**config.mk**
```make
export PLATFORM = asap7
export DESIGN_NAME = axis_differentiator
export DESIGN_NICKNAME = d
export VERILOG_FILES = /design/src/rtl/axis_differentiator_pkg.sv /design/src/rtl/axis_reg_slice.sv /design/src/rtl/axis_differentiator.sv
export SDC_FILE = /design/constraint.sdc
export NUM_CORES = 1
export LEC_CHECK = 0
export BUFFER_PORTS_ARGS = -buffer_cell BUFx4_ASAP7_75t_R
export CORE_ASPECT_RATIO = 0.9
export CORE_MARGIN = 1.2
export CORE_UTILIZATION = 53
export CORNER = TC
export CTS_BUF_LIST = BUFx16f_ASAP7_75t_R
export DETAILED_ROUTE_END_ITERATION = 12
export PLACE_DENSITY = 0.82
export SYNTH_ARGS = -nofsm -noshare
export SYNTH_HDL_FRONTEND = slang
export SYNTH_SLANG_ARGS = --single-unit
```
**constraint.sdc**
```tcl
# times in ps, capacitances in fF
create_clock -name aclk -period 365 [get_ports aclk]
set_clock_uncertainty 20 [all_clocks]
set_input_delay 91.25 -clock aclk [delete_from_list [all_inputs] [get_ports aclk]]
set_output_delay 91.25 -clock aclk [all_outputs]
set_load 3 [all_outputs]
```
**src/rtl/axis_differentiator_pkg.sv**
```systemverilog
// axis_differentiator_pkg: shared width and sample type for the differentiator
package axis_differentiator_pkg;
  localparam int W = 32;
  typedef logic signed [W-1:0] sample_t;
endpackage

```
**src/rtl/axis_reg_slice.sv**
```systemverilog
// axis_reg_slice: one-deep AXI4-Stream output register with valid/ready logic
module axis_reg_slice #(
  parameter int WIDTH = 32
) (
  input  logic             clk,
  input  logic             rst,
  input  logic [WIDTH-1:0] i_data,
  input  logic             i_valid,
  output logic             o_ready,
  output logic [WIDTH-1:0] o_data,
  output logic             o_valid,
  input  logic             i_ready
);
  logic [WIDTH-1:0] r_data;
  logic             r_valid;
  assign o_ready = ~rst & (i_ready | ~r_valid);
  assign o_data  = r_data;
  assign o_valid = r_valid;
  always_ff @(posedge clk) begin
    if (rst) begin
      r_data  <= '0;
      r_valid <= 1'b0;
    end else if (i_valid & o_ready) begin
      r_data  <= i_data;
      r_valid <= 1'b1;
    end else if (i_ready) begin
      r_valid <= 1'b0;
    end
  end
endmodule

```
**src/rtl/axis_differentiator.sv**
```systemverilog
// axis_differentiator: AXI4-Stream first difference y[n] = x[n] - x[n-1], modulo 2^W
module axis_differentiator
  import axis_differentiator_pkg::*;
#(
  parameter int AXIS_TDATA_WIDTH = W
) (
  input  logic                        aclk,
  input  logic                        areset,
  input  logic                        enable,
  input  logic [AXIS_TDATA_WIDTH-1:0] S_AXIS_tdata,
  input  logic                        S_AXIS_tvalid,
  output logic                        S_AXIS_tready,
  output logic [AXIS_TDATA_WIDTH-1:0] M_AXIS_tdata,
  output logic                        M_AXIS_tvalid,
  input  logic                        M_AXIS_tready
);
  logic [AXIS_TDATA_WIDTH-1:0] r_prev;
  logic                        r_primed;
  logic [AXIS_TDATA_WIDTH-1:0] w_y;
  logic                        w_acc;
  assign w_acc = S_AXIS_tvalid & S_AXIS_tready;
  // the first sample after reset only seeds the history, so it emits zero
  always_comb w_y = !enable ? S_AXIS_tdata : r_primed ? S_AXIS_tdata - r_prev : '0;
  always_ff @(posedge aclk) begin
    if (areset) begin
      r_prev   <= '0;
      r_primed <= 1'b0;
    end else if (w_acc) begin
      r_prev   <= S_AXIS_tdata;
      r_primed <= 1'b1;
    end
  end
  axis_reg_slice #(.WIDTH(AXIS_TDATA_WIDTH)) u_slice (
    .clk     (aclk),
    .rst     (areset),
    .i_data  (w_y),
    .i_valid (S_AXIS_tvalid),
    .o_ready (S_AXIS_tready),
    .o_data  (M_AXIS_tdata),
    .o_valid (M_AXIS_tvalid),
    .i_ready (M_AXIS_tready)
  );
endmodule

```
* After elaboration in Yosys (flattened, before gate mapping)
Cells that the tools add are included.
** Word-level totals
- Register bits :: 66
- Input port bits :: 37
- Output and inout bits :: 34
- Word-level logic and storage cells :: 15
** Operators by class
- $add $sub $neg :: 1
- Muxes and demuxes :: 4
- Bitwise operators :: 5
- Reduce and logical (&&, ||, !) cells :: 1
** Operator list (count)
- $mux W32 :: 2
- $sub A32 B32 Y32 :: 1
- $and A1 B1 Y1 :: 2
- $mux W1 :: 2
- $not A1 Y1 :: 2
- $reduce_bool A2 Y1 :: 1
- $or A1 B1 Y1 :: 1

* Logic depth before layout (Yosys ltp)
Gate-level depths: netlist (run 1).
- Depth in word-level cells :: 5
- Mapped depth :: 10
- Mapped depth without buffers :: 10

* Hierarchy
From an unflattened synthesis (run 1), not the netlist that was laid out.
** Unflattened totals
- Cell total of the unflattened synthesis :: 727
- Area total of the unflattened synthesis :: 84.185 um2
** Modules (own cells, without submodules)
- axis_differentiator :: instances 1, cells an instance 582, area each 65.187 um2
- axis_reg_slice :: instances 1, cells an instance 145, area each 18.998 um2

* Worst setup path after synthesis (run 1)
No wires, ideal clock.
- Path type :: input to register
- Start :: input port S_AXIS_tdata[0]
- End :: register u_slice.r_data[30] (netlist: u_slice.o_data[30])
- Data arrival time :: 367.6 ps
- Path slack :: -43.1 ps
- Stages :: 10
- Path buffers :: 0
- Cell sequence :: NOR2x1 FAx1 MAJx2 MAJx2 AO21x1 AO21x1 AO21x2 AO221x1 XOR2x2 AO32x1
** Between the ends
- Cells in the longest elaborated chain, start to end :: 3
** RTL lines
- start: declaration :: RTL line axis_differentiator.sv:10 : input logic [AXIS_TDATA_WIDTH-1:0] S_AXIS_tdata,
- $sub A32 B32 Y32 :: RTL line axis_differentiator.sv:23 : always_comb w_y = !enable ? S_AXIS_tdata : r_primed ? S_AXIS_tdata - r_prev : '0;
- $mux W32 (2 in series) :: RTL line axis_differentiator.sv:23
- end signal: assignment :: RTL line axis_reg_slice.sv:24 : r_data <= i_data;
- end: declaration :: RTL line axis_reg_slice.sv:14 : logic [WIDTH-1:0] r_data;
No other way between the ends.
A chain may end at the register's enable or synchronous reset.

* Worst setup path after layout (run 1)
- Start :: register r_prev[1]
- End :: register u_slice.r_data[26] (netlist: u_slice.o_data[26])
** Between the ends
- Cells in the longest elaborated chain, start to end :: 3
** RTL lines
- start: declaration :: RTL line axis_differentiator.sv:17 : logic [AXIS_TDATA_WIDTH-1:0] r_prev;
- start signal: assignment :: RTL line axis_differentiator.sv:29 : r_prev <= S_AXIS_tdata;
- $sub A32 B32 Y32 :: RTL line axis_differentiator.sv:23
- $mux W32 (2 in series) :: RTL line axis_differentiator.sv:23
No other way between the ends.

==> results of run 1 <==
cells in the final DEF (no fill, tap or decap), drive strengths merged, types with 10 or more instances in the layout:
cell type / count
BUF: 189
DFFHQN: 66
AO21: 59
INV: 51
XOR2: 41
OA211: 40
AND2: 39
OA21: 29
AND3: 29
NAND2: 24
MAJ: 20
OAI21: 19
AO221: 19
XNOR2: 15
NOR2: 11
OR3: 10
OR2: 10
area by class of cell:
class | instances | share of cell area, %
Sequential cell | 66 | 20.9
Inverter | 45 | 2.17
Clock inverter | 6 | 0.380
Tap cell | 80 | 2.54
Clock buffer | 9 | 3.14
Timing Repair Buffer | 180 | 18.7
Multi-Input combinational cell | 416 | 52.1
power breakdown:
part / switching, W / total, W / internal, W
Combinational: 0.000139 / 0.000329 / 0.000190
Clock: 0.0000981 / 0.000271 / 0.000173
Sequential: 0.0000156 / 0.000256 / 0.000241
Total: 0.000252 / 0.000856 / 0.000603
cells by family (layout without fill, tap and decap cells):
kind of cell	Yosys count	in the layout	synth area share [%]
XOR/XNOR	56	56	12.7
buffers and inverters	75	240	6.03
adder cells (fa/ha/maj)	21	21	3.96
flip-flops	66	66	27.0
AO/OA/AOI/OAI	207	207	33.5
AND/OR/NAND/NOR	132	132	16.9
stage by stage:
stage,hold WS (ps),setup WS [ps]
after detailed placement,44.4,-66.6
final,44.8,-11.3
after global placement,43.4,-57.2
after global routing,47.3,-20.6
after floorplan,41.3,-30.9
after CTS,44.7,-10.5
sequential cells by signal, indices dropped and copies added, names as in the netlist:
name,cells
r_prev,32
u_slice.o_data,32
r_primed,1
u_slice.o_valid,1
tightest hold or removal path, stage by stage, from the launching register on:
cell	delay [ps]
DFFHQNx1	50
OR3x1	18
OAI21x1	8
what timing repair did:
action	4_1_cts	5_1_grt
gates resized for setup	4	3
setup endpoints to repair	13	17
setup buffers	7	4
hold endpoints to repair	0	0
pin swaps	10	19
layer usage:
| metal | up-vias | track usage (%) | share of wire, % |
|---|---|---|---|
| M1 | 2330 | - | - |
| M2 | 3265 | 24.2 | 36 |
| M3 | 435 | 21.9 | 49 |
| M4 | 56 | 3.64 | 13 |
| M5 | 0 | 2.83 | 2.9 |
| M6 | 0 | 0 | 0 |
| M7 | - | 0 | 0 |
path summary, 6_finish.rpt:
kind / startpoint / endpoint / slack, ps / cells after the start
max: r_prev[1]$_SDFFE_PP0P_ / u_slice.o_data[26]$_SDFFE_PP0P_ / -11 / 11
min: u_slice.o_data[0]$_SDFFE_PP0P_ / u_slice.o_data[0]$_SDFFE_PP0P_ / 45 / 2
max reg2reg: r_prev[1]$_SDFFE_PP0P_ / u_slice.o_data[26]$_SDFFE_PP0P_ / -11 / 11
min reg2reg: u_slice.o_data[0]$_SDFFE_PP0P_ / u_slice.o_data[0]$_SDFFE_PP0P_ / 45 / 2
==> impl_metrics.csv, run 1 <==
group,metric,value,unit
worst_setup_path,end_kind,"flip-flop",
worst_setup_path,required,372,ps
cells_and_area,regArea,19.2,µm²
cells_and_area,antenna_cells,0,
synth,synth-main-ff-cell,"DFFHQNx1",
clocking,clockBufferDepth,2,
place,io_buffer_count,70,
routing,wl_m2,612,µm
clocking,clkTransAtPathRegs,10,ps
power_and_ir_drop,leakage,85.1,nW
worst_setup_path,critPathSlowestCell,"DFFHQNx1",
synth,yosys-top-cells-count,"66 x DFFHQNx1, 58 x AO21x1, 45 x INVx1",
routing,m3WireLength,833,µm
global_routing,grt_overflow,0,
worst_setup_path,critPathMaxFanout,4,
clocking,clk_latency,47,ps
synth,synth_seq_cells,66,
clocking,cts_root_buf,"BUFx16f",
timing,setup_ws,-11.3,ps
clocking,cts_sinks,66,
timing,hold_viol,0,
timing,maxSlewViolCount,0,
floorplan,fp.dieW,14.6,µm
synth,synth_nets,595,
routing,wl_per_cell,2.14,µm
synth,synth.avg_cell_area,0.128,µm²
synth,synth_area_leader_cell,"DFFHQNx1",
routing,drc_errors,0,
status,violations,"setup timing",
synth,netlist_instances,557,
timing,fin_tns_setup,-50.1,ps
timing,fin_crit_sh,103,%
flow_run,maxCapViolCount,0,
routing,drtAntennaViolNets,0,
worst_setup_path,critical_path_buf_inv_count,2,
place,place_congestion,0.603,
cells_and_area,drive_gt1_share,55.8,%
routing,via_per_inst,7.59,
synth,async_reset_ff_share,0,%
timing,fmax,2660,MHz
cells_and_area,layout.nets,756,
clocking,cts_buffers,9,
floorplan,start_util,54.4,%
synth,netlist_area,71.4,µm²
timing,slew_headroom,66.6,%
cells_and_area,multi_input_area,48.0,µm²
worst_setup_path,crit_top_cell,"AO21x1",
routing,wl,1710,µm
global_routing,grt_max_degree,42,
synth,synth_cell_types,40,
synth,yosysMostFrequentCell,"DFFHQNx1",
synth,netlist.area_leader.share,27.0,%
place,hpwl,1300,µm
cells_and_area,fin_area,92.0,µm²
timing,min_period,376,ps
worst_hold_path,hp-class,"reg -> reg",
worst_setup_path,path_cells,"INVx2 > FAx1 > MAJx2 > MAJx2 > AO21x1 > AO21x1 > AO21x2 > BUFx6f > AO21x1 > OA21x2 > AOI221x1",
timing,rsz0062_at_grt,"true",
worst_setup_path,cpPeakStageDelay,61,ps
global_routing,grt_use_total,10.8,%
status,outcome,"finished, violations left",
cells_and_area,final_util,70.1,%
global_routing,grt_first_pass_wirelength,2750,µm
routing,first_pass_iters,4,
worst_setup_path,critPathKind,"reg -> reg",
floorplan,fp.dieArea,196,µm²
synth,synthTopCellsByArea,"DFFHQNx1 27%, XOR2x2 9.0%, AO21x1 7.1%, OA211x2 6.5%, AND2x2 4.7%",
cells_and_area,nFillCells,678,
worst_setup_path,crit_family,"compound AO/OA/AOI/OAI gates",
global_routing,grt_pass1_vias,5708,
routing,first_iter_violations,120,
place,dp.cells,776,
cells_and_area,syn_to_final_growth,28.9,%
power_and_ir_drop,powerDensity,9300,nW/µm²
clocking,htree_levels,3,
floorplan,boundaryPins,71,
timing,worst_pin_slew,107,ps
timing,setup_viol,10,
clocking,cts_hold_buf,0,
routing,wl_m4,218,µm
routing,vias,6086,
floorplan,num_rows,40,
worst_setup_path,startpoint_type,"flip-flop",
worst_setup_path,arrival,383,ps
synth,ys_warn_count,1,
cells_and_area,layout.cells.non_filler,802,
place,placed_area,87.6,µm²
floorplan,die_h,13.4,µm
floorplan,core,131,µm²
clocking,cts_tree,"built",
synth,synth-seq-area-share,27.0,%
power_and_ir_drop,total_power,0.000856,W
power_and_ir_drop,vdd_drop_max,0.00464,V
Power figures use the tool's default switching activity.
==> run 2, diff against run 1 <==
--- a/config.mk
+++ b/config.mk
@@ -13,6 +13,7 @@
 export CTS_BUF_LIST = BUFx16f_ASAP7_75t_R
 export DETAILED_ROUTE_END_ITERATION = 12
 export PLACE_DENSITY = 0.82
+export SKIP_LAST_GASP = 1
 export SYNTH_ARGS = -nofsm -noshare
 export SYNTH_HDL_FRONTEND = slang
 export SYNTH_SLANG_ARGS = --single-unit
==> run 2 against run 1 <==
  * Non-clock buffer count unchanged
  * Flip-flop and latch count did not move
  * Clock power hardly changed
  * Sequential share of layout area barely moved
  * The run still ends with setup timing unresolved
  * Critical path depth unchanged
  * Register-to-register slack about the same
==> impl_metrics.csv, run 2 (synthesis results as in run 1) <==
group,metric,value,unit
routing,drc_errors,0,
cells_and_area,multi_input_area,48.0,µm²
cells_and_area,drive_gt1_share,55.8,%
worst_setup_path,arrival,384,ps
cells_and_area,final_common_cell,"BUFx3",
routing,m3WireLength,835,µm
clocking,cts_buffers,9,
clocking,clkTransAtPathRegs,10,ps
cells_and_area,regArea,19.2,µm²
worst_setup_path,crit_top_cell,"AO21x1",
power_and_ir_drop,total_power,0.000855,W
flow_run,maxCapViolCount,0,
cells_and_area,antenna_cells,0,
place,dp.cells,776,
power_and_ir_drop,switchingPower,0.000252,W
clocking,htree_levels,3,
worst_setup_path,reg2regPathDepth,11,
power_and_ir_drop,pwr-share-seq,29.9,%
global_routing,grt_overflow,0,
timing,hold_ws,44.8,ps
power_and_ir_drop,power_frac_clock,31.6,%
place,io_buffer_count,70,
cells_and_area,final_cell_mix,"104 x BUFx3, 68 x BUFx4, 66 x DFFHQNx1",
global_routing,grt_use_total,10.8,%
cells_and_area,final_util,70.1,%
worst_setup_path,rr_endpoint,"u_slice.o_data[26]$_SDFFE_PP0P_",
cells_and_area,layout.cells.non_filler,802,
worst_setup_path,startpoint_type,"flip-flop",
status,outcome,"finished, violations left",
worst_hold_path,hp-class,"reg -> reg",
worst_setup_path,crit_cells,11,
clocking,clockBufferDepth,2,
timing,rsz0062_at_grt,"true",
clocking,cts_sinks,66,
floorplan,start_util,54.4,%
power_and_ir_drop,leakage,85.1,nW
clocking,cts_tree,"built",
timing,setup_viol,10,
timing,worst_pin_slew,108,ps
worst_setup_path,reg2reg_slack,-12,ps
routing,first_iter_violations,144,
routing,wl_m4,217,µm
floorplan,num_rows,40,
worst_setup_path,crit_path_start,"r_prev[1]$_SDFFE_PP0P_",
cells_and_area,nFillCells,678,
worst_setup_path,crit_end,"u_slice.o_data[26]$_SDFFE_PP0P_",
floorplan,fp.dieW,14.6,µm
worst_setup_path,path_cells,"INVx2 > FAx1 > MAJx2 > MAJx2 > AO21x1 > AO21x1 > AO21x2 > BUFx6f > AO21x1 > OA21x2 > AOI221x1",
power_and_ir_drop,vdd_drop_max,0.00464,V
cells_and_area,syn_to_final_growth,28.8,%
routing,vias,6073,
power_and_ir_drop,switching_share,29.5,%
floorplan,die_h,13.4,µm
status,violations,"setup timing",
routing,wl_m2,610,µm
routing,wl_per_cell,2.14,µm
global_routing,grt_pass1_vias,5708,
global_routing,grt_max_degree,42,
worst_setup_path,required,372,ps
global_routing,grt_first_pass_wirelength,2750,µm
worst_setup_path,critical_path_buf_inv_count,2,
timing,min_period,377,ps
routing,wl,1710,µm
floorplan,core,131,µm²
worst_setup_path,r2r-start,"r_prev[1]$_SDFFE_PP0P_",
floorplan,fp.dieArea,196,µm²
power_and_ir_drop,powerDensity,9300,nW/µm²
timing,fin_crit_sh,103,%
floorplan,boundaryPins,71,
place,hpwl,1300,µm
timing,slew_headroom,66.2,%
worst_setup_path,critPathKind,"reg -> reg",
timing,fmax,2650,MHz
power_and_ir_drop,p_comb_share,38.4,%
routing,top_layer,"M5",
timing,setup_ws,-12.2,ps
routing,first_pass_iters,4,
worst_setup_path,crit_family,"compound AO/OA/AOI/OAI gates",
clocking,cts_root_buf,"BUFx16f",
power_and_ir_drop,p_int,0.000603,W
timing,hold_viol,0,
place,place_congestion,0.603,
worst_setup_path,cpPeakStageDelay,61,ps
worst_setup_path,critPathSlowestCell,"DFFHQNx1",
timing,maxSlewViolCount,0,
cells_and_area,layout.nets,756,
worst_setup_path,critPathMaxFanout,4,
routing,drtAntennaViolNets,0,
worst_setup_path,end_kind,"flip-flop",
clocking,clk_latency,47,ps
routing,via_per_inst,7.57,
## run 2: worst min-delay path by stage
stage | from | to | slack (ps) | depth (start not counted)
2_1_floorplan | u_slice.o_data[0]$_SDFFE_PP0P_ | u_slice.o_data[0]$_SDFFE_PP0P_ | 41 | 2
3_3_place_gp | u_slice.o_data[0]$_SDFFE_PP0P_ | u_slice.o_data[0]$_SDFFE_PP0P_ | 43 | 2
3_5_place_dp | u_slice.o_data[0]$_SDFFE_PP0P_ | u_slice.o_data[0]$_SDFFE_PP0P_ | 44 | 2
4_1_cts | u_slice.o_data[0]$_SDFFE_PP0P_ | u_slice.o_data[0]$_SDFFE_PP0P_ | 45 | 2
5_1_grt | u_slice.o_data[0]$_SDFFE_PP0P_ | u_slice.o_data[0]$_SDFFE_PP0P_ | 47 | 2
6_report | u_slice.o_data[0]$_SDFFE_PP0P_ | u_slice.o_data[0]$_SDFFE_PP0P_ | 45 | 2
## run 2: per-layer routing
| metal | global-route usage, % | up-vias |
|---|---|---|
| M7 | 0 | - |
| M5 | 2.83 | 0 |
| M4 | 3.64 | 54 |
| M6 | 0 | 0 |
| M2 | 24.2 | 3264 |
| M3 | 21.9 | 425 |
| M1 | - | 2330 |
## run 2: worst reg2reg max path, stage delays in order, from the launching register on
cell	delay, ps
DFFHQNx1	61
INVx2	20
FAx1	27
MAJx2	33
MAJx2	29
AO21x1	25
AO21x1	24
AO21x2	31
BUFx6f	20
AO21x1	25
OA21x2	26
AOI221x1	16
## run 2: final cells by class
type	count	share of cell area, %
Multi-Input combinational cell	416	52.1
Clock inverter	6	0.380
Clock buffer	9	3.14
Tap cell	80	2.54
Sequential cell	66	20.9
Inverter	45	2.17
Timing Repair Buffer	180	18.7
## run 2: repair_timing
| action | in CTS | in global routing |
|---|---|---|
| setup buffers | 7 | 4 |
| hold buffers | 0 | 0 |
| hold endpoints to repair | 0 | 0 |
| pin swaps | 10 | 18 |
| endpoints found under the setup margin | 13 | 17 |
| gates resized for setup | 4 | 2 |
## run 2: power groups by stage
stage | combinational, W | clock, W | sequential (W)
floorplan | 0.000217 | 0 | 0.000261
finish | 0.000329 | 0.000271 | 0.000256
global route | 0.000340 | 0.000279 | 0.000257
CTS | 0.000324 | 0.000272 | 0.000256
global placement | 0.000313 | 0 | 0.000260
detailed placement | 0.000316 | 0 | 0.000261
## run 2: metrics by stage
step	cell area [µm²]	setup TNS, ps	setup WS [ps]
after floorplan	71.6	-144	-30.9
after global placement	87.6	-1001	-57.2
after detailed placement	87.6	-1120	-66.6
after CTS	91.5	-49.8	-10.5
after global routing	92.0	-153	-21.0
final	92.0	-52.2	-12.2
==> run 3, diff against run 2 <==
--- a/config.mk
+++ b/config.mk
@@ -5,7 +5,7 @@
 export SDC_FILE = /design/constraint.sdc
 export NUM_CORES = 1
 export LEC_CHECK = 0
-export BUFFER_PORTS_ARGS = -buffer_cell BUFx4_ASAP7_75t_R
+export BUFFER_PORTS_ARGS = -buffer_cell BUFx2_ASAP7_75t_R
 export CORE_ASPECT_RATIO = 0.9
 export CORE_MARGIN = 1.2
 export CORE_UTILIZATION = 53
==> run 3 against run 2 <==
  * The run still ends with setup timing unresolved
  * Sequential power barely moved
  * Cell count rose by 0.50%
  * Register-to-register slack improved by 2 ps
  * Wire length fell by 0.70%
  * Count of clock-buffer cells in the layout did not move
  * Die area did not move
==> impl_metrics.csv, run 3 (synthesis results as in run 1) <==
group,metric,value,unit
worst_setup_path,end_kind,"flip-flop",
worst_setup_path,critPathMaxFanout,4,
floorplan,core,131,µm²
routing,wl_per_cell,2.11,µm
clocking,cts_tree,"built",
cells_and_area,syn_to_final_growth,26.1,%
clocking,cts_hold_buf,0,
timing,setup_ws,-9.80,ps
worst_setup_path,reg2regPathDepth,11,
floorplan,die_h,13.4,µm
clocking,clockBufferDepth,2,
cells_and_area,antenna_cells,0,
routing,wl_m4,212,µm
floorplan,start_util,54.4,%
global_routing,grt_pass1_vias,5550,
place,placed_area,85.6,µm²
cells_and_area,layout.nets,759,
cells_and_area,drive_gt1_share,55.6,%
status,violations,"setup timing",
cells_and_area,nFillCells,625,
clocking,htree_levels,3,
worst_setup_path,startpoint_type,"flip-flop",
worst_setup_path,critPathKind,"reg -> reg",
status,outcome,"finished, violations left",
power_and_ir_drop,vdd_drop_max,0.00450,V
cells_and_area,layout.cells.non_filler,806,
routing,first_pass_iters,4,
routing,m3WireLength,821,µm
global_routing,grt_use_total,10.6,%
routing,vias,6141,
timing,fin_tns_setup,-43.9,ps
routing,drtAntennaViolNets,0,
timing,hold_ws,43.9,ps
place,hpwl,1290,µm
timing,setup_viol,9,
timing,maxSlewViolCount,0,
timing,rsz0062_at_grt,"true",
floorplan,fp.dieArea,196,µm²
timing,hold_viol,0,
routing,via_per_inst,7.62,
timing,fin_crit_sh,103,%
cells_and_area,final_common_cell,"BUFx3",
clocking,cts_buffers,9,
timing,min_period,375,ps
cells_and_area,fin_area,90.0,µm²
cells_and_area,final_cell_mix,"109 x BUFx3, 69 x BUFx2, 66 x DFFHQNx1",
power_and_ir_drop,leakage,80.6,nW
clocking,cts_root_buf,"BUFx16f",
routing,wl_m2,620,µm
cells_and_area,multi_input_area,47.9,µm²
clocking,clk_latency,49,ps
clocking,clkTransAtPathRegs,10,ps
global_routing,grt_first_pass_wirelength,2690,µm
cells_and_area,regArea,19.2,µm²
global_routing,grt_max_degree,38,
floorplan,fp.dieW,14.6,µm
flow_run,maxCapViolCount,0,
worst_setup_path,required,373,ps
worst_hold_path,hp-class,"reg -> reg",
routing,first_iter_violations,170,
floorplan,num_rows,40,
place,dp.cells,778,
timing,worst_pin_slew,106,ps
timing,fmax,2670,MHz
worst_hold_path,whs_path_depth,2,
worst_setup_path,arrival,383,ps
routing,wl,1700,µm
place,place_congestion,0.594,
routing,drc_errors,0,
clocking,cts_sinks,66,
global_routing,grt_overflow,0,
power_and_ir_drop,powerDensity,9390,nW/µm²
place,io_buffer_count,70,
floorplan,boundaryPins,71,
timing,slew_headroom,66.7,%
[run 3: cell count changes in the layout (fill, tap and decap cells not counted), sizes merged]
cell / before / now
BUF: 189 / 192
INV: 51 / 52
[run 3: layer usage]
metal	track usage, %	part of all wire [%]	up-vias
M7	0	0	-
M6	0	0	0
M5	3.06	2.8	0
M4	2.74	12	67
M3	21.2	48	464
M2	24.7	36	3273
M1	-	-	2337
[run 3: metrics by stage]
step                setup WS, ps  power, W  util, %
floorplan                  -30.9  0.000478        -
global placement           -54.6  0.000562     65.2
detailed placement         -58.7  0.000566     65.2
CTS                        -7.51  0.000844     68.4
global route               -20.3  0.000867     68.6
finish                     -9.80  0.000845     68.6
[run 3: path summary, 6_finish.rpt]
kind / from / end / slack, ps
hold / removal: u_slice.o_data[0]$_SDFFE_PP0P_ / u_slice.o_data[0]$_SDFFE_PP0P_ / 44
setup / recovery: r_prev[0]$_SDFFE_PP0P_ / u_slice.o_data[26]$_SDFFE_PP0P_ / -10
hold reg to reg: u_slice.o_data[0]$_SDFFE_PP0P_ / u_slice.o_data[0]$_SDFFE_PP0P_ / 44
setup reg to reg: r_prev[0]$_SDFFE_PP0P_ / u_slice.o_data[26]$_SDFFE_PP0P_ / -10
[run 3: timing repair]
action,CTS,global route
endpoints found under the setup margin,13,15
setup buffers,9,3
gates cloned,0,0
hold endpoints to repair,0,0
pin swaps,14,16
resized for setup,2,1
[run 3: critical path, stage by stage, from the launching register on]
cell and delay, ps:
DFFHQNx1 61, NOR2x2 18, FAx1 22, MAJx2 32, MAJx2 29, AO21x1 25, AO21x1 26, AO21x2 30
BUFx3 22, AO21x1 25, OA21x2 26, AOI221x1 16
[run 3: area by class of cell]
type | instances | area share (%)
tap | 80 | 2.59
clock inverter | 7 | 0.437
multi-input combinational | 416 | 53.2
timing repair buffer | 183 | 17.0
sequential | 66 | 21.4
inverter | 45 | 2.20
clock buffer | 9 | 3.21
[run 3: where the power goes]
group / switching [W] / total [W] / internal [W]
registers: 0.0000163 / 0.000257 / 0.000240
logic: 0.000136 / 0.000316 / 0.000180
clock network: 0.0000993 / 0.000272 / 0.000173
